File: src/rtl/bank_pkg.sv
// Shared definitions for the channel accumulator bank.
// Contents:
//   ADDR_WIDTH      channel address width (fixed at 4 bits)
//   DATA_WIDTH      channel / sample width
//   ACC_WIDTH       accumulator width (twice the channel width)
//   ACC_MAX/ACC_MIN signed accumulator clamp limits
//   sat_add         signed saturating add, returns the sum and a clamp flag
package bank_pkg;

  localparam int ADDR_WIDTH = 4;
  localparam int DATA_WIDTH = 16;
  localparam int ACC_WIDTH  = 2 * DATA_WIDTH;

  localparam logic [ACC_WIDTH-1:0] ACC_MAX = {1'b0, {(ACC_WIDTH-1){1'b1}}};
  localparam logic [ACC_WIDTH-1:0] ACC_MIN = {1'b1, {(ACC_WIDTH-1){1'b0}}};

  typedef struct packed {
    logic [ACC_WIDTH-1:0] sum;
    logic                 saturated;
  } sat_result_t;

  // The add is done one bit wider than the operands; overflow shows up as
  // disagreement between the two top bits, and the extra top bit then gives
  // the true sign of the result, which selects the clamp direction.
  function automatic sat_result_t sat_add(input logic [ACC_WIDTH-1:0] a,
                                          input logic [ACC_WIDTH-1:0] b);
    logic [ACC_WIDTH:0] wide;
    sat_result_t        result;
    wide = {a[ACC_WIDTH-1], a} + {b[ACC_WIDTH-1], b};
    result.saturated = wide[ACC_WIDTH] ^ wide[ACC_WIDTH-1];
    if (!result.saturated) begin
      result.sum = wide[ACC_WIDTH-1:0];
    end else if (wide[ACC_WIDTH]) begin
      result.sum = ACC_MIN;
    end else begin
      result.sum = ACC_MAX;
    end
    return result;
  endfunction

endpackage

File: src/rtl/channel_accumulator_bank_sat_accumulator.sv
// Saturating MAC accumulator with a per-frame sticky saturation flag.
// Ports:
//   clk, reset          clock, asynchronous active-low reset
//   enable              global enable; when low nothing changes
//   write_enable        accumulator write strobe
//   add_enable          1 = saturating add, 0 = load
//   write_val           accumulator operand
//   frame_clear         closes the frame: clears the sticky flag
//   acc                 accumulator register
//   sticky              set by any clamped add since the last frame_clear
module sat_accumulator
  import bank_pkg::*;
(
  input  logic                 clk,
  input  logic                 reset,
  input  logic                 enable,
  input  logic                 write_enable,
  input  logic                 add_enable,
  input  logic [ACC_WIDTH-1:0] write_val,
  input  logic                 frame_clear,
  output logic [ACC_WIDTH-1:0] acc,
  output logic                 sticky
);

  sat_result_t add_result;
  logic        add_applied;

  // The sum is always computed; it is only committed on an enabled add.
  assign add_result  = sat_add(acc, write_val);
  assign add_applied = enable && write_enable && add_enable;

  // Load/add mux plus the sticky flag. A clamp in the same cycle as the frame
  // clear belongs to the next frame, so the set wins over the clear.
  always_ff @(posedge clk or negedge reset) begin
    if (!reset) begin
      acc    <= '0;
      sticky <= 1'b0;
    end else begin
      if (enable && write_enable) begin
        acc <= add_enable ? add_result.sum : write_val;
      end
      if (add_applied && add_result.saturated) begin
        sticky <= 1'b1;
      end else if (frame_clear) begin
        sticky <= 1'b0;
      end
    end
  end

endmodule

File: src/rtl/channel_accumulator_bank.sv
// Channel register bank with MAC accumulator, downstream of commit.
// Ports:
//   clk, reset                 clock, asynchronous active-low reset
//   enable                     gates all writes and tick captures
//   sample_tick                frame marker, captures the output channel
//   channel_write_*            channel write port (addr, data, strobe)
//   accumulator_write_*        accumulator operand and strobe
//   accumulator_add_enable     1 = add, 0 = load
//   read_addr / read_val       registered, write-forwarded operand reads
//   accumulator_out            accumulator register
//   sample_out(_valid)         captured output sample and its 1-cycle pulse
//   sample_saturated           any clamped add during the frame just closed
module channel_accumulator_bank
  import bank_pkg::*;
#(
  parameter int data_width     = DATA_WIDTH,
  parameter int n_channels     = 16,
  parameter int n_read_ports   = 2,
  parameter int output_channel = 1
) (
  input  logic                    clk,
  input  logic                    reset,
  input  logic                    enable,
  input  logic                    sample_tick,
  input  logic [ADDR_WIDTH-1:0]   channel_write_addr,
  input  logic [data_width-1:0]   channel_write_val,
  input  logic                    channel_write_enable,
  input  logic [2*data_width-1:0] accumulator_write_val,
  input  logic                    accumulator_write_enable,
  input  logic                    accumulator_add_enable,
  input  logic [ADDR_WIDTH-1:0]   read_addr [n_read_ports],
  output logic [data_width-1:0]   read_val [n_read_ports],
  output logic [2*data_width-1:0] accumulator_out,
  output logic [data_width-1:0]   sample_out,
  output logic                    sample_out_valid,
  output logic                    sample_saturated
);

  logic [data_width-1:0] channel [n_channels];
  logic                  channel_write_hit;
  logic                  tick_hit;
  logic                  sticky;

  assign channel_write_hit = enable && channel_write_enable &&
                             (int'(channel_write_addr) < n_channels);
  assign tick_hit          = enable && sample_tick;

  sat_accumulator u_sat_accumulator (
    .clk          (clk),
    .reset        (reset),
    .enable       (enable),
    .write_enable (accumulator_write_enable),
    .add_enable   (accumulator_add_enable),
    .write_val    (accumulator_write_val),
    .frame_clear  (tick_hit),
    .acc          (accumulator_out),
    .sticky       (sticky)
  );

  // Channel array; out-of-range write addresses are simply dropped.
  always_ff @(posedge clk or negedge reset) begin
    if (!reset) begin
      for (int i = 0; i < n_channels; i++) begin
        channel[i] <= '0;
      end
    end else if (channel_write_hit) begin
      channel[channel_write_addr] <= channel_write_val;
    end
  end

  // Read ports run even when disabled. A same-cycle write to the addressed
  // channel is forwarded so the reader never sees the stale value.
  always_ff @(posedge clk or negedge reset) begin
    if (!reset) begin
      for (int p = 0; p < n_read_ports; p++) begin
        read_val[p] <= '0;
      end
    end else begin
      for (int p = 0; p < n_read_ports; p++) begin
        if (channel_write_hit && (read_addr[p] == channel_write_addr)) begin
          read_val[p] <= channel_write_val;
        end else if (int'(read_addr[p]) < n_channels) begin
          read_val[p] <= channel[read_addr[p]];
        end else begin
          read_val[p] <= '0;
        end
      end
    end
  end

  // Tick capture uses the pre-write channel value and the pre-clear sticky
  // flag, so each frame reports exactly what happened inside it.
  always_ff @(posedge clk or negedge reset) begin
    if (!reset) begin
      sample_out       <= '0;
      sample_out_valid <= 1'b0;
      sample_saturated <= 1'b0;
    end else begin
      sample_out_valid <= tick_hit;
      if (tick_hit) begin
        sample_out       <= channel[output_channel];
        sample_saturated <= sticky;
      end
    end
  end

endmodule

File: config.mk
export PLATFORM = asap7
export DESIGN_NAME = channel_accumulator_bank
export DESIGN_NICKNAME = d
export VERILOG_FILES = /design/src/rtl/bank_pkg.sv /design/src/rtl/channel_accumulator_bank_sat_accumulator.sv /design/src/rtl/channel_accumulator_bank.sv
export SDC_FILE = /design/constraint.sdc
export NUM_CORES = 1
export LEC_CHECK = 0
export BUFFER_PORTS_ARGS = -buffer_cell BUFx4_ASAP7_75t_R
export CAP_MARGIN = 20
export CELL_PAD_IN_SITES_DETAIL_PLACEMENT = 0
export CELL_PAD_IN_SITES_GLOBAL_PLACEMENT = 1
export CORE_MARGIN = 1
export CORE_UTILIZATION = 50
export CORNER = TC
export CTS_CLUSTER_SIZE = 14
export DETAILED_ROUTE_END_ITERATION = 8
export HOLD_SLACK_MARGIN = 8.0
export PLACE_DENSITY = 0.94
export SLEW_MARGIN = 20
export SYNTH_ARGS = -nofsm -noshare
export SYNTH_HDL_FRONTEND = slang
export SYNTH_HIERARCHICAL = 1
export SYNTH_MINIMUM_KEEP_SIZE = 0
export SYNTH_SLANG_ARGS = --single-unit
File: constraint.sdc
# times in ps, capacitances in fF
create_clock -name clk -period 2130 [get_ports clk]
set_clock_uncertainty 20 [all_clocks]
set_input_delay 426 -clock clk [delete_from_list [all_inputs] [get_ports clk]]
set_output_delay 426 -clock clk [all_outputs]
set_load 2 [all_outputs]
File: asap7_excerpts/config.mk
# From asap7/config.mk (excerpt)
# A value set with ?= is a default, which the design's own settings replace.
export DONT_USE_CELLS          = *x1p*_ASAP7* *xp*_ASAP7*
export DONT_USE_CELLS          += SDF* ICG*
export PLACE_DENSITY ?= 0.60
export MIN_ROUTING_LAYER       ?= M2
export MIN_CLK_ROUTING_LAYER   ?= M4
export MAX_ROUTING_LAYER       ?= M7
File: asap7_excerpts/tech.lef
# From asap7/lef/asap7_tech_1x_201209.lef (excerpt)
LAYER M1
  TYPE ROUTING ;
  DIRECTION VERTICAL ;
  PITCH 0.036 ;
  WIDTH 0.018 ;
END M1
LAYER M2
  TYPE ROUTING ;
  DIRECTION HORIZONTAL ;
  WIDTH 0.018 ;
  PITCH 0.045 0.036 ;
END M2
LAYER M3
  TYPE ROUTING ;
  DIRECTION VERTICAL ;
  PITCH 0.036 ;
  WIDTH 0.018 ;
END M3
LAYER M4
  TYPE ROUTING ;
  DIRECTION HORIZONTAL ;
  PITCH 0.048 ;
  WIDTH 0.024 ;
END M4
LAYER M5
  TYPE ROUTING ;
  DIRECTION VERTICAL ;
  PITCH 0.048 ;
  WIDTH 0.024 ;
END M5
LAYER M6
  TYPE ROUTING ;
  DIRECTION HORIZONTAL ;
  PITCH 0.064 ;
  WIDTH 0.032 ;
END M6
LAYER M7
  TYPE ROUTING ;
  DIRECTION VERTICAL ;
  PITCH 0.064 ;
  WIDTH 0.032 ;
  TYPE ROUTING ;
  DIRECTION VERTICAL ;
END M7
# From asap7/lef/asap7sc7p5t_28_R_1x_220121a.lef (excerpt)
SITE asap7sc7p5t
  CLASS CORE ;
  SIZE 0.054 BY 0.270 ;
END asap7sc7p5t
File: asap7_excerpts/setRC.tcl
# From asap7/setRC.tcl (excerpt)
# Resistance in kohm and capacitance in fF, per um of wire. Final timing uses extracted values instead.
set_layer_rc -layer M2 -resistance 4.62311E-02 -capacitance 1.84542E-01
set_layer_rc -layer M3 -resistance 3.63251E-02 -capacitance 1.53955E-01
set_layer_rc -layer M4 -resistance 2.03083E-02 -capacitance 1.89434E-01
set_layer_rc -layer M5 -resistance 1.93005E-02 -capacitance 1.71593E-01
set_layer_rc -layer M6 -resistance 1.18619E-02 -capacitance 1.76146E-01
set_layer_rc -layer M7 -resistance 1.25311E-02 -capacitance 1.47030E-01
set_wire_rc -signal -resistance 3.23151E-02 -capacitance 1.73323E-01
set_wire_rc -clock -resistance 5.13971E-02 -capacitance 1.44549E-01
File: asap7_excerpts/cells.lib
/* Excerpt of the cell library that the flow read, with its values unchanged. It holds, for a
   selection of cell families, the type with the most total area after synthesis of run 1. It also
   covers part of the worst setup path after layout of run 1. Delay tables are given for some arcs
   of that path. Where several tables fit an arc's edges, the slowest sets its delay; tables that
   set no delay on this path are left out. All files have the units and conditions of the first.
   Other cells, attributes and tables are omitted. */
/* asap7/lib/NLDM/asap7sc7p5t_AO_RVT_TT_nldm_211120.lib.gz */
library (asap7sc7p5t_AO_RVT_TT_nldm_211120) {
  delay_model : table_lookup;
  capacitive_load_unit (1,ff);
  leakage_power_unit : "1pW";
  time_unit : "1ps";
  voltage_unit : "1V";
  nom_temperature : 25;
  nom_voltage : 0.7;
  operating_conditions (PVT_0P7V_25C) {
    process : 1;
    temperature : 25;
    voltage : 0.7;
  }
  lu_table_template (delay_template_7x7_x1) {
    variable_1 : input_net_transition;
    variable_2 : total_output_net_capacitance;
  }
  cell (AO21x1_ASAP7_75t_R) {
    area : 0.08748;
    leakage_power () {
      value : 121.333;
    }
    pin (Y) {
      direction : output;
      function : "(A1 * A2) + (B)";
      max_capacitance : 46.08;
    }
    pin (A1) {
      direction : input;
      capacitance : 0.556025;
    }
    pin (A2) {
      direction : input;
      capacitance : 0.57002;
    }
    pin (B) {
      direction : input;
      capacitance : 0.570737;
    }
  }
  cell (AOI21x1_ASAP7_75t_R) {
    area : 0.11664;
    pin (Y) {
      direction : output;
      function : "(!A1 * !B) + (!A2 * !B)";
      max_capacitance : 23.04;
      timing () {
        related_pin : "B";
        timing_sense : negative_unate;
        timing_type : combinational;
        when : "(A1 * !A2)";
        cell_fall (delay_template_7x7_x1) {
          index_1 ("5, 10, 20, 40, 80, 160, 320");
          index_2 ("0.36, 0.72, 1.44, 2.88, 5.76, 11.52, 23.04");
          values ( \
            "5.66255, 6.61559, 8.50153, 12.1318, 19.261, 33.4237, 61.4772", \
            "7.20458, 8.33107, 10.2108, 13.9394, 21.1245, 35.29, 63.1798", \
            "9.29622, 10.8268, 13.32, 17.3159, 24.5138, 38.6495, 66.651", \
            "12.1319, 14.1958, 17.6991, 23.159, 31.7754, 45.9512, 73.7929", \
            "15.9794, 18.7919, 23.5678, 31.1132, 42.687, 60.04, 88.3349", \
            "21.3126, 25.0905, 31.4873, 41.7535, 57.5629, 81.4215, 116.768", \
            "28.3117, 33.3363, 41.7719, 55.6859, 77.2908, 110.072, 158.361" \
          );
        }
      }
    }
    pin (A1) {
      direction : input;
      capacitance : 1.11252;
    }
    pin (A2) {
      direction : input;
      capacitance : 0.963289;
    }
    pin (B) {
      direction : input;
      capacitance : 1.13437;
    }
  }
}
/* asap7/lib/NLDM/asap7sc7p5t_OA_RVT_TT_nldm_211120.lib.gz */
library (asap7sc7p5t_OA_RVT_TT_nldm_211120) {
  cell (OA211x2_ASAP7_75t_R) {
    area : 0.11664;
    leakage_power () {
      value : 158.446;
    }
    pin (Y) {
      direction : output;
      function : "(A1 * B * C) + (A2 * B * C)";
      max_capacitance : 92.16;
    }
    pin (A1) {
      direction : input;
      capacitance : 0.488092;
    }
    pin (A2) {
      direction : input;
      capacitance : 0.516908;
    }
    pin (B) {
      direction : input;
      capacitance : 0.393812;
    }
    pin (C) {
      direction : input;
      capacitance : 0.404454;
    }
  }
}
/* asap7/lib/NLDM/asap7sc7p5t_SEQ_RVT_TT_nldm_220123.lib */
library (asap7sc7p5t_SEQ_RVT_TT_nldm_220123) {
  cell (DFFASRHQNx1_ASAP7_75t_R) {
    area : 0.37908;
    leakage_power () {
      value : 288.555;
    }
    pin (QN) {
      direction : output;
      function : "IQN";
      max_capacitance : 46.08;
    }
    pin (CLK) {
      direction : input;
      capacitance : 0.462899;
    }
    pin (D) {
      direction : input;
      capacitance : 0.561679;
    }
    pin (RESETN) {
      direction : input;
      capacitance : 0.73979;
    }
    pin (SETN) {
      direction : input;
      capacitance : 1.07945;
    }
    ff (IQN,IQNN) {
      clear : "!SETN";
      clocked_on : "CLK";
      next_state : "!D";
      preset : "!RESETN";
    }
  }
}
/* asap7/lib/NLDM/asap7sc7p5t_SIMPLE_RVT_TT_nldm_211120.lib.gz */
library (asap7sc7p5t_SIMPLE_RVT_TT_nldm_211120) {
  lu_table_template (delay_template_7x7_x1) {
    variable_1 : input_net_transition;
    variable_2 : total_output_net_capacitance;
  }
  cell (AND3x1_ASAP7_75t_R) {
    area : 0.08748;
    pin (Y) {
      direction : output;
      function : "(A * B * C)";
      max_capacitance : 46.08;
      timing () {
        related_pin : "B";
        timing_sense : positive_unate;
        timing_type : combinational;
        cell_fall (delay_template_7x7_x1) {
          index_1 ("5, 10, 20, 40, 80, 160, 320");
          index_2 ("0.72, 1.44, 2.88, 5.76, 11.52, 23.04, 46.08");
          values ( \
            "14.5214, 17.1845, 22.0656, 31.499, 50.2182, 87.5521, 162.173", \
            "16.3601, 19.0343, 23.9222, 33.3599, 52.0742, 89.4104, 164.031", \
            "19.7583, 22.4385, 27.3335, 36.799, 55.5242, 92.8715, 167.486", \
            "24.8667, 27.6454, 32.6509, 42.161, 60.903, 98.2612, 172.872", \
            "31.8246, 34.7575, 39.8673, 49.4251, 68.2475, 105.633, 180.242", \
            "41.0039, 44.2734, 49.5903, 59.1919, 78.0458, 115.436, 190.123", \
            "53.179, 56.8929, 62.663, 72.5318, 91.3252, 128.557, 203.362" \
          );
        }
      }
    }
    pin (A) {
      direction : input;
      capacitance : 0.589755;
    }
    pin (B) {
      direction : input;
      capacitance : 0.553015;
    }
    pin (C) {
      direction : input;
      capacitance : 0.55229;
    }
  }
  cell (NAND2x1_ASAP7_75t_R) {
    area : 0.08748;
    leakage_power () {
      value : 91.2355;
    }
    pin (Y) {
      direction : output;
      function : "(!A) + (!B)";
      max_capacitance : 46.08;
    }
    pin (A) {
      direction : input;
      capacitance : 0.990183;
    }
    pin (B) {
      direction : input;
      capacitance : 0.990331;
    }
  }
  cell (NOR2x1_ASAP7_75t_R) {
    area : 0.08748;
    pin (Y) {
      direction : output;
      function : "(!A * !B)";
      max_capacitance : 46.08;
      timing () {
        related_pin : "B";
        timing_sense : negative_unate;
        timing_type : combinational;
        cell_rise (delay_template_7x7_x1) {
          index_1 ("5, 10, 20, 40, 80, 160, 320");
          index_2 ("0.72, 1.44, 2.88, 5.76, 11.52, 23.04, 46.08");
          values ( \
            "8.21993, 11.1629, 16.8677, 28.0452, 50.4656, 95.2178, 184.709", \
            "9.71345, 12.7294, 18.3724, 29.6078, 52.0548, 96.8005, 186.4", \
            "12.2779, 15.8252, 21.623, 32.8967, 55.2697, 99.886, 189.438", \
            "15.6756, 20.4139, 27.8606, 39.4473, 61.8779, 106.531, 195.971", \
            "19.9003, 26.358, 36.3008, 51.8688, 75.5422, 120.47, 208.914", \
            "25.2662, 33.8815, 47.4124, 68.0857, 99.8104, 147.629, 237.408", \
            "31.9081, 43.0836, 61.2083, 89.1961, 132.093, 195.567, 292.277" \
          );
        }
      }
    }
    pin (A) {
      direction : input;
      capacitance : 1.00136;
    }
    pin (B) {
      direction : input;
      capacitance : 1.01718;
    }
  }
}
Word-level counts from Yosys, hierarchy flattened
Index checks and enable logic that the tools add are counted.
- $add $sub $neg: 1
- $lt $le $gt $ge: 4
- equality and inequality tests: 2
- muxes and demuxes: 16
- bitwise operators: 4
- reduce and logical (&&, ||, !) cells: 9
- operators with widths (cell ; count):
    256-bit bitwise mux ; 1
    16-bit binary-select mux with 4-bit select ; 2
    16-bit 2-to-1 mux ; 7
    32-bit 2-to-1 mux ; 3
    16-bit demux with 4-bit select ; 1
    32-bit by 32-bit adder with 33-bit output ; 1
    5-bit >= comparator (second input constant) ; 3
    4-bit inverter with 5-bit output ; 3
    4-bit equality test ; 2
    1-bit logical AND ; 8
    5-bit by 1-bit less-than comparator with 1-bit output (second input constant) ; 1
    1-bit 2-to-1 mux ; 2
    2-bit nonzero test ; 1
    1-bit XOR ; 1
- register bits: 339
- input bits: 67
- logic and storage cells: 59

Depth between registers and ports, before layout
Gate-level depths: netlist of run 1.
- depth in word-level cells: 6
- depth in mapped cells: 18
- gate-level depth less buffers: 17

Modules after synthesis
The synthesis of run 1 kept the hierarchy.
- by module, submodules not included (module ; times used ; cells each ; area each (um^2) ; sequential area each (um^2)):
    channel_accumulator_bank ; 1 ; 1969 ; 269.030 ; 115.998
    sat_accumulator ; 1 ; 496 ; 60.988 ; 12.510

Least setup slack after synthesis of run 1
Ideal clock, no wire load.
- path kind: input-to-reg
- start: input accumulator_write_val[24]
- end: register u_sat_accumulator.acc[25]
- arrival: 947.4 ps
- data required time: 2081.4 ps
- setup slack: 1134.0 ps
- cell stages on the path: 17
- buffers on the path: 3
- path through: BUFx2 > XNOR2x2 > AND2x2 > AO21x1 > MAJx2 > MAJx2 > AO21x1 > AO32x1 > MAJx2 > FAx1 > NOR2x1 > AO21x1 > BUFx2 > BUFx2 > AOI21x1 > AO21x1 > AOI22x1
- cells in the longest elaborated chain, start to end: 4
- ends and longest elaborated chain (element ; line ; RTL):
    from (decl) ; channel_accumulator_bank.sv:28 ; input logic [2*data_width-1:0] accumulator_write_val,
    32-bit by 32-bit adder with 33-bit output (*) ; bank_pkg.sv:29 ; wide = {a[ACC_WIDTH-1], a} + {b[ACC_WIDTH-1], b};
    32-bit 2-to-1 mux or 1-bit XOR (tied branches) ; bank_pkg.sv:33, bank_pkg.sv:30 ;
    32-bit 2-to-1 mux (*) ; bank_pkg.sv:31 ; if (!result.saturated) begin
    32-bit 2-to-1 mux (*) ; channel_accumulator_bank_sat_accumulator.sv:40 ; acc <= add_enable ? add_result.sum : write_val;
    to (signal assigned) ; channel_accumulator_bank_sat_accumulator.sv:40 ;
    to (decl) ; channel_accumulator_bank_sat_accumulator.sv:21 ; output logic [ACC_WIDTH-1:0] acc,
Every way passes the cells marked *; elsewhere a longest branch is shown, timed or not.
A chain may end at the register's enable or synchronous reset.

Worst setup path in the final report of run 1
- start: input accumulator_write_val[2]
- end: register u_sat_accumulator.acc[24]
The elaborated chain is that of the path after synthesis.

The excerpt's cells in the synthesized netlist of run 1
- instances and area (cell ; count ; area of all instances (um^2)):
    DFFASRHQNx1 ; 339 ; 128.508
    NAND2x1 ; 379 ; 33.155
    OA211x2 ; 232 ; 27.060
    AO21x1 ; 238 ; 20.820
    NOR2x1 ; 115 ; 10.060
    AOI21x1 ; 33 ; 3.849
    AND3x1 ; 32 ; 2.799
    other types (39) ; 1097 ; 103.766
    total ; 2465 ; 330.018

Slew, load and delay along the final worst setup path of run 1
Extracted parasitics: loads include the wires, and delays are computed at the effective capacitance, not at the whole load.
- path kind: input-to-reg
- input arrival: 426.0 ps
- arcs (cell ; timing arc ; transitions ; wire delay to the input (ps) ; input transition (ps) ; fanout ; load capacitance (fF) ; arc delay (ps)):
    BUFx4 ; A->Y ; fall->fall ; 0.1 ; 0.4 ; 6 ; 5.40 ; 27.8
    AO222x2 ; C2->Y ; fall->fall ; 0.2 ; 17.6 ; 1 ; 0.59 ; 41.3
    OA211x2 ; B->Y ; fall->fall ; 0.0 ; 12.6 ; 4 ; 4.09 ; 44.2
    AO211x2 ; A1->Y ; fall->fall ; 0.4 ; 25.3 ; 4 ; 3.35 ; 32.1
    AND3x1 ; B->Y ; fall->fall ; 0.5 ; 17.9 ; 1 ; 0.97 ; 19.9
    OR3x1 ; C->Y ; fall->fall ; 0.1 ; 10.3 ; 3 ; 3.14 ; 39.3
    AO21x1 ; A1->Y ; fall->fall ; 0.7 ; 28.9 ; 3 ; 2.89 ; 35.2
    AO32x1 ; A1->Y ; fall->fall ; 0.3 ; 24.9 ; 1 ; 1.06 ; 33.1
    MAJx2 ; C->Y ; fall->fall ; 0.1 ; 14.1 ; 1 ; 1.64 ; 30.4
    FAx1 ; CI->CON ; fall->rise ; 0.1 ; 13.1 ; 4 ; 4.13 ; 48.1
    FAx1 ; CON->SN ; rise->fall ; 0.0 ; 94.0 ; 3 ; 3.26 ; 45.6
    NOR2x1 ; B->Y ; fall->rise ; 0.2 ; 98.3 ; 3 ; 2.47 ; 35.7
    AO21x1 ; A2->Y ; rise->rise ; 0.2 ; 45.7 ; 19 ; 18.84 ; 97.5
    AOI21x1 ; B->Y ; rise->fall ; 3.0 ; 178.0 ; 2 ; 2.02 ; 36.9
    AO21x1 ; A2->Y ; fall->fall ; 0.3 ; 45.5 ; 1 ; 1.29 ; 31.6
    AOI22x1 ; A2->Y ; fall->rise ; 0.1 ; 16.1 ; 1 ; 0.81 ; 15.1
- arrival: 1046.4 ps
- data required time: 2184.2 ps
- setup slack: 1137.8 ps

==> metrics, run 1 <==
run status finished clean; worst slew pin tran 285 ps; crit-path max FO 19; number of H-tree levels 1; worst hold path type reg2reg; VDD IR max 0.000852 V; first-pass GRT wire length 12.4 mm; Final Slew Violations 0; Row Count 94; Final Core Density 55.3%; vias per cell 8.31; Synth Cell Area 330 um2; reg2reg setup slack 1401 ps; Reg clk slew, reported paths 15 ps; fin nets 2857; Syn. warnings 33; Period Utilization, post-route 46.6%; total grt overflow 0; Worst R2R Start u_sat_accumulator/acc[12]; placed cell area 349 um2; fraction of layout cells with a size suffix above 1 31.9%; Synth Flop Type DFFASRHQNx1; Setup crit end u_sat_accumulator/acc[24]; Initial Util 50.7%; depth of the most critical reg-to-reg path 15; origin of the worst setup path accumulator_write_val[2]; CTS Buf Count 28; CP required 2184 ps; power density of the placed cells 2060 nW/um2; Core ar. 651 um2; post-synth top area share 38.9%; CP Data Arrival Time 1046 ps; antenna cells 0; Setup Viol. Count Final 0; Syn Area/Cell 0.134 um2; largest net degree at the start of global routing 158; Setup Crit Path Kind in2reg; top cells by area, synth DFFASRHQNx1 (39%), NAND2x1 (10%), OA211x2 (8.2%); Tmin final 992 ps; cell with the most instances after synthesis NAND2x1; area delta synth->final 9.06%; Yosys reg bits 339; Post-CTS Resized 0; final hold vios 0; Post-DP HPWL 5.34 mm; asr flop ratio synth 100%; clock sink count 339; Residual DRC 0; number of fill cells 3332; via count 25126; Seq/Total Area, Yosys 38.9%; TritonCTS clock tree done; Die H 27.7 um; Port Buffers 148; post-route ant nets 0; die width 27.7 um; synth unique cells 46; Crit. End Element register; routability-driven placement congestion ratio 0.601; Fin Hold WS 36.7 ps; Post-CTS Setup Inserts 0; initial DRC count 675; total of max-cap violations 0; Synth top cells by count NAND2x1 (379), DFFASRHQNx1 (339), AO21x1 (238), OA211x2 (232), INVx1 (231); Final Cell Area 360 um2; vias in the first global route 21860; crit path launch type input port; Total Wirelength 8.29 mm; Fmax 1.01 GHz; Hold Buf Count CTS 0; full die area 767 um2; routed length per instance 2.74 um; RSZ-0062 raised after global routing false; Mapped Cells 2465; Worst-Skew Late Latency 101 ps; Fin Setup TNS 0 ps; drt first pass iters 4; total global-route track usage 12.6%; IO Count 149; leakage power 245 nW; worst rel slew slack 11.0%; area leader, netlist DFFASRHQNx1; r2r endpoint u_sat_accumulator/acc[24]; clk root buf BUFx8; Max clock buf depth 3
[layout make-up]
cell class / instances / area [um2] / area share, %
sequential: 339 / 129 / 35.7
tap: 236 / 6.88 / 1.91
inverter: 251 / 11.3 / 3.14
clock buffer: 29 / 8.86 / 2.46
clock inverter: 1 / 0.321 / 0.0891
multi-input combinational: 1661 / 171 / 47.5
timing repair buffer: 168 / 18.3 / 5.08
tie: 339 / 14.8 / 4.12
[registers in the layout, summed over array words and instances, names as in the netlist]
register	flops
sample_out	16
sample_saturated	1
read_val	32
channel	256
sample_out_valid	1
u_sat_accumulator/sticky	1
u_sat_accumulator/acc	32
[through the flow]
| stage | std cells | power (mW) | worst slack (ps) |
|---|---|---|---|
| after floorplan | 2802 | 0.528 | 1134 |
| after global placement | 2991 | 0.578 | 1051 |
| after detailed placement | 2991 | 0.582 | 1043 |
| after CTS | 3021 | 0.739 | 1145 |
| after global routing | 3024 | 0.763 | 1125 |
| final | 3024 | 0.743 | 1138 |
[power by group]
part | switching (mW) | internal [mW] | leakage, nW
Combinational | 0.141 | 0.163 | 167
Sequential | 0.0453 | 0.234 | 64.0
Clock | 0.0701 | 0.0885 | 14.2
[how the worst min path moves through the flow]
stage	cells past startpoint	end	slack, ps	start
5_1_grt	1	u_sat_accumulator/sticky	38	u_sat_accumulator/sticky
3_3_place_gp	1	u_sat_accumulator/sticky	37	u_sat_accumulator/sticky
4_1_cts	1	u_sat_accumulator/sticky	37	u_sat_accumulator/sticky
2_1_floorplan	1	u_sat_accumulator/sticky	35	u_sat_accumulator/sticky
3_5_place_dp	1	u_sat_accumulator/sticky	37	u_sat_accumulator/sticky
6_report	1	u_sat_accumulator/sticky	37	u_sat_accumulator/sticky
[metal layers]
layer	track usage, %	vias up	wire (um)
M6	0	0	0
M2	30.2	13930	2720
M1	-	8714	-
M5	2.08	0	225
M4	3.92	203	1330
M3	25.6	2279	4010
M7	0	-	0
[critical path, cell delays in order]
cell	delay, ps
BUFx4	28
AO222x2	41
OA211x2	44
AO211x2	32
AND3x1	20
OR3x1	39
AO21x1	35
AO32x1	33
MAJx2	30
FAx1	94
NOR2x1	36
AO21x1	97
AOI21x1	37
AO21x1	32
AOI22x1	15
[cell usage in the layout, fill, tap and decap left out, drive strengths merged, types with 16 or more instances in the layout]
cell type and n:
AO32 27, OR2 30, AND2 83, OAI21 20, AND3 37, OA211 232
AOI221 16, OR3 61, XNOR2 48, NAND2 379, OA21 202, TIEHI 339
DFFASRHQN 339, AOI21 33, INV 251, BUF 197, NOR2 115, MAJ 24
AO21 239, OA33 32
[cells by family after synthesis]
group | count (synthesis) | synth area share (%)
fa+ha+maj | 26 | 1.08
simple gates | 724 | 19.5
compound gates | 853 | 28.3
buf+inv | 463 | 9.24
xor+xnor | 58 | 2.86
flops | 339 | 38.9
other cells | 2 | 0.0265
Power figures use the tool's default switching activity.
==> run 2, diff against run 1 <==
--- a/config.mk
+++ b/config.mk
@@ -10,12 +10,12 @@
 export CELL_PAD_IN_SITES_DETAIL_PLACEMENT = 0
 export CELL_PAD_IN_SITES_GLOBAL_PLACEMENT = 1
 export CORE_MARGIN = 1
-export CORE_UTILIZATION = 50
+export CORE_UTILIZATION = 45
 export CORNER = TC
 export CTS_CLUSTER_SIZE = 14
 export DETAILED_ROUTE_END_ITERATION = 8
 export HOLD_SLACK_MARGIN = 8.0
-export PLACE_DENSITY = 0.94
+export PLACE_DENSITY = 0.9
 export SLEW_MARGIN = 20
 export SYNTH_ARGS = -nofsm -noshare
 export SYNTH_HDL_FRONTEND = slang
==> constraint.sdc (replaced) <==
# times in ps, capacitances in fF
create_clock -name clk -period 847 [get_ports clk]
set_clock_uncertainty 20 [all_clocks]
set_input_delay 169.4 -clock clk [delete_from_list [all_inputs] [get_ports clk]]
set_output_delay 169.4 -clock clk [all_outputs]
set_load 2 [all_outputs]
==> run 2 against run 1 <==
Net effect: die area is 10% higher; clock power grew to 2.5 times the previous value; sequential share of layout area is 0.17 points lower; total power grew to 2.5 times the previous value; hold slack hardly changed; critical path type unchanged.
==> metrics, run 2 (synthesized netlist as in run 1, its figures left out) <==
run status finished clean; max reg flops 256; M3 WL 4.09 mm; fin nets 2862; clock sink count 339; Residual DRC 0; CP Data Arrival Time 777 ps; fraction of layout cells with a size suffix above 1 32.0%; hold path endpoint u_sat_accumulator/sticky; area delta synth->final 9.59%; worst hold path type reg2reg; commonest non-fill, non-tap cell in the layout NAND2x1; Tmin final 721 ps; crit path launch type input port; vias in the first global route 21941; Port Buffers 148; RSZ-0062 raised after global routing false; CTS Buf Count 28; total grt overflow 0; power density of the placed cells 5170 nW/um2; biggest regs channel (256), read_val (32), u_sat_accumulator/acc (32); TritonCTS clock tree done; post-route ant nets 0; final hold vios 0; total global-route track usage 11.5%; clk root buf BUFx8; crit-path max FO 8; Row Count 100; depth of the most critical reg-to-reg path 16; Biggest register channel; Core ar. 730 um2; Die H 29.1 um; Reg clk slew, reported paths 14 ps; Max clock buf depth 3; initial DRC count 694; Post-CTS Resized 0; Fmax 1.39 GHz; leakage power 247 nW; Total Wirelength 8.42 mm; drt first pass iters 5; cell count of the worst hold path 1; DRT M2 WL 2.80 mm; total of max-cap violations 0; Final Slew Violations 0; full die area 846 um2; reg2reg setup slack 136 ps; Worst R2R Start u_sat_accumulator/acc[12]; r2r endpoint u_sat_accumulator/acc[3]; IO Count 149; Setup Crit Path Kind in2reg; Post-CTS Setup Inserts 0; number of fill cells 3682; Crit. End Element register; worst hold start u_sat_accumulator/sticky; Period Utilization, post-route 85.1%; number of H-tree levels 1; total power 1.87 mW; first-pass GRT wire length 12.6 mm; Worst-Skew Late Latency 102 ps; largest net degree at the start of global routing 134; M4 WL 1.20 mm; worst rel slew slack 24.6%; Initial Util 45.2%; Fin Setup TNS 0 ps; CP required 904 ps; most frequent cells in the layout NAND2x1 (379), DFFASRHQNx1 (339), TIEHIx1 (339); vias per cell 8.19; antenna cells 0; die width 29.1 um; routed length per instance 2.77 um; Fin Hold WS 36.8 ps; Setup Viol. Count Final 0; worst slew pin tran 241 ps; Post-DP HPWL 5.51 mm; Hold Buf Count CTS 0; via count 24925; VDD IR max 0.00237 V; routability-driven placement congestion ratio 0.622
[run 2: cell types whose count changed in the layout (fill, tap and decap cells not counted)]
cell	change
BUFx24	+2
BUFx6f	+3
[run 2: report_power, final]
part           internal [mW]  switching (mW)
registers              0.588           0.114
logic                  0.412           0.357
clock network          0.223           0.175
total                   1.22           0.647
[run 2: critical path: stages]
cell and delay (ps):
BUFx4 28, AO222x2 42, OA211x2 45, AO211x2 33, AND3x1 20, OR3x1 38, AO21x1 35, AO32x1 34
MAJx2 31, FAx1 93, XOR2x2 54, AND2x2 43, INVx1 30, OR3x1 34, AO32x1 32, INVx1 10
[run 2: area by class of cell]
class | count | area [um2] | share of cell area [%]
Sequential cell | 339 | 129 | 35.5
Inverter | 251 | 11.3 | 3.12
Tap cell | 251 | 7.32 | 2.02
Clock buffer | 29 | 8.86 | 2.45
Multi-Input combinational cell | 1661 | 171 | 47.3
Clock inverter | 1 | 0.321 | 0.0887
Timing Repair Buffer | 173 | 19.6 | 5.42
Tie cell | 339 | 14.8 | 4.10
[run 2: how the worst max path moves through the flow]
stage,start,endpoint
6_report,accumulator_write_val[2],u_sat_accumulator/acc[3]
5_1_grt,u_sat_accumulator/acc[12],u_sat_accumulator/acc[3]
4_1_cts,accumulator_write_val[2],u_sat_accumulator/acc[3]
3_5_place_dp,accumulator_write_val[2],u_sat_accumulator/acc[3]
3_3_place_gp,accumulator_write_val[2],u_sat_accumulator/acc[3]
2_1_floorplan,accumulator_write_val[24],u_sat_accumulator/acc[25]
[run 2: through the flow]
step | instances | area, um2 | util (%) | worst slack, ps
floorplan | 2802 | 345 | - | 108
CTS | 3039 | 359 | 49.2 | 139
global placement | 3009 | 350 | 48.0 | 46.8
finish | 3044 | 362 | 49.5 | 126
global route | 3044 | 362 | 49.5 | 118
detailed placement | 3009 | 350 | 48.0 | 40.3
[run 2: layer usage]
| metal | up-vias | global-route usage, % | part of all wire [%] |
|---|---|---|---|
| M7 | - | 0.105 | 0.095 |
| M6 | 4 | 0.00722 | 0.048 |
| M5 | 6 | 2.93 | 3.8 |
| M4 | 264 | 3.45 | 14 |
| M3 | 2141 | 23.4 | 49 |
| M2 | 13787 | 26.6 | 33 |
| M1 | 8723 | - | - |
==> run 3, diff against run 2 <==
--- a/config.mk
+++ b/config.mk
@@ -10,12 +10,13 @@
 export CELL_PAD_IN_SITES_DETAIL_PLACEMENT = 0
 export CELL_PAD_IN_SITES_GLOBAL_PLACEMENT = 1
 export CORE_MARGIN = 1
-export CORE_UTILIZATION = 45
+export CORE_UTILIZATION = 46
 export CORNER = TC
+export CTS_BUF_LIST = BUFx8_ASAP7_75t_R
 export CTS_CLUSTER_SIZE = 14
 export DETAILED_ROUTE_END_ITERATION = 8
 export HOLD_SLACK_MARGIN = 8.0
-export PLACE_DENSITY = 0.9
+export PLACE_DENSITY = 0.91
 export SLEW_MARGIN = 20
 export SYNTH_ARGS = -nofsm -noshare
 export SYNTH_HDL_FRONTEND = slang
==> run 3 against run 2 <==
Net effect: global-route usage rose by 0.44 points; critical path depth fell by 1; hold slack got worse by 0.58 ps; register-to-register slack improved by 4 ps; total power fell by 0.93%; sequential power barely moved; critical endpoint is now u_sat_accumulator/acc[29]; largest power group unchanged.
==> metrics, run 3 (synthesized netlist as in run 1, its figures left out) <==
number of H-tree levels 2; Worst R2R Start u_sat_accumulator/acc[0]; final non-filler cell total 3078; clk root buf BUFx8; commonest non-fill, non-tap cell in the layout NAND2x1; Period Utilization, post-route 85.6%; RSZ-0062 raised after global routing false; TritonCTS clock tree done; Post-DP HPWL 5.57 mm; total power 1.85 mW; fraction of layout cells with a size suffix above 1 32.6%; final hold vios 0; cell count of the worst hold path 1; Hold Buf Count CTS 0; depth of the most critical reg-to-reg path 15; most frequent cells in the layout NAND2x1 (379), DFFASRHQNx1 (339), TIEHIx1 (339); Row Count 98; first-pass GRT wire length 12.6 mm; biggest regs channel (256), read_val (32), u_sat_accumulator/acc (32); Die H 28.8 um; via count 25129; routability-driven placement congestion ratio 0.610; full die area 829 um2; Worst-Skew Late Latency 89 ps; power density of the placed cells 5130 nW/um2; Crit. End Element register; worst rel slew slack 22.8%; clock sink count 339; Fin Setup TNS 0 ps; initial DRC count 674; vias per cell 8.16; routed length per instance 2.75 um; largest net degree at the start of global routing 142; leakage power 244 nW; IO Count 149; worst slew pin tran 247 ps; Reg clk slew, reported paths 15 ps; Biggest register channel; run status finished clean; Tmin final 725 ps; Setup Viol. Count Final 0; crit path launch type input port; total grt overflow 0; total global-route track usage 12.0%; antenna cells 0; CP Data Arrival Time 771 ps; crit-path max FO 11; Port Buffers 148; worst hold start u_sat_accumulator/sticky; Setup Crit Path Kind in2reg; post-route ant nets 0; Post-CTS Setup Inserts 0; fin nets 2875; r2r endpoint u_sat_accumulator/acc[29]; Core ar. 707 um2; vias in the first global route 21964; area delta synth->final 9.45%; worst hold path type reg2reg; # placed instances 3005; total of max-cap violations 0; Total Wirelength 8.46 mm; Fmax 1.38 GHz; hold path endpoint u_sat_accumulator/sticky; max reg flops 256; Residual DRC 0; die width 28.8 um; VDD IR max 0.00231 V; CP required 893 ps; Post-CTS Resized 0; drt first pass iters 4; CTS Buf Count 43; Initial Util 46.7%; Max clock buf depth 3; reg2reg setup slack 140 ps; Final Slew Violations 0
run 3: cell types whose count changed in the layout (fill, tap and decap cells not counted), sizes merged:
cell / change
BUF: +20
CKINVDC: -1
INV: +20
run 3: where the power goes:
| group | total [mW] | internal (mW) | switching, mW |
|---|---|---|---|
| registers | 0.701 | 0.588 | 0.113 |
| clock network | 0.384 | 0.209 | 0.175 |
| logic | 0.768 | 0.411 | 0.357 |
| total | 1.85 | 1.21 | 0.645 |
run 3: stage by stage:
stage	hold slack (ps)	instance area, um2	setup WS, ps	utilization [%]
floorplan	34.8	345	108	-
global placement	36.7	350	47.7	49.5
detailed placement	37.2	350	38.7	49.5
CTS	36.9	360	132	50.9
global route	39.0	361	109	51.1
finish	36.2	361	122	51.1
run 3: worst max-delay path: stages:
cell	delay, ps
BUFx4	28
AO222x2	41
OA211x2	44
AO211x2	33
AND3x1	20
OR3x1	38
AO21x1	35
AO32x1	33
MAJx2	30
FAx1	92
NAND2x1	58
AND2x2	58
BUFx3	35
OA22x2	25
AND3x1	24
run 3: worst max-delay path by stage:
stage                         startpoint                        end  slack (ps)  cells past startpoint
6_report        accumulator_write_val[2]  u_sat_accumulator/acc[29]         122                     15
5_1_grt         accumulator_write_val[2]  u_sat_accumulator/acc[29]         109                     15
4_1_cts         accumulator_write_val[2]  u_sat_accumulator/acc[29]         132                     15
3_5_place_dp    accumulator_write_val[2]  u_sat_accumulator/acc[29]          39                     15
3_3_place_gp    accumulator_write_val[2]   u_sat_accumulator/acc[3]          48                     16
2_1_floorplan  accumulator_write_val[24]  u_sat_accumulator/acc[25]         108                     17
run 3: layout make-up:
class                   instances  area, um2
multi-input cells            1661        171
clock inverters                20       1.11
fillers                      3550        346
inverters                     251       11.3
well taps                     246       7.17
repair buffers                171       18.4
flip-flops and latches        339        129
tie cells                     339       14.8
clock buffers                  51       8.92
run 3: metal layers:
layer	vias to the layer above	wire (um)	GRT usage (%)
M1	8780	-	-
M2	13954	2730	27.0
M3	2162	4090	24.0
M4	231	1310	4.68
M5	2	325	2.98
M6	0	0	0
M7	-	0	0
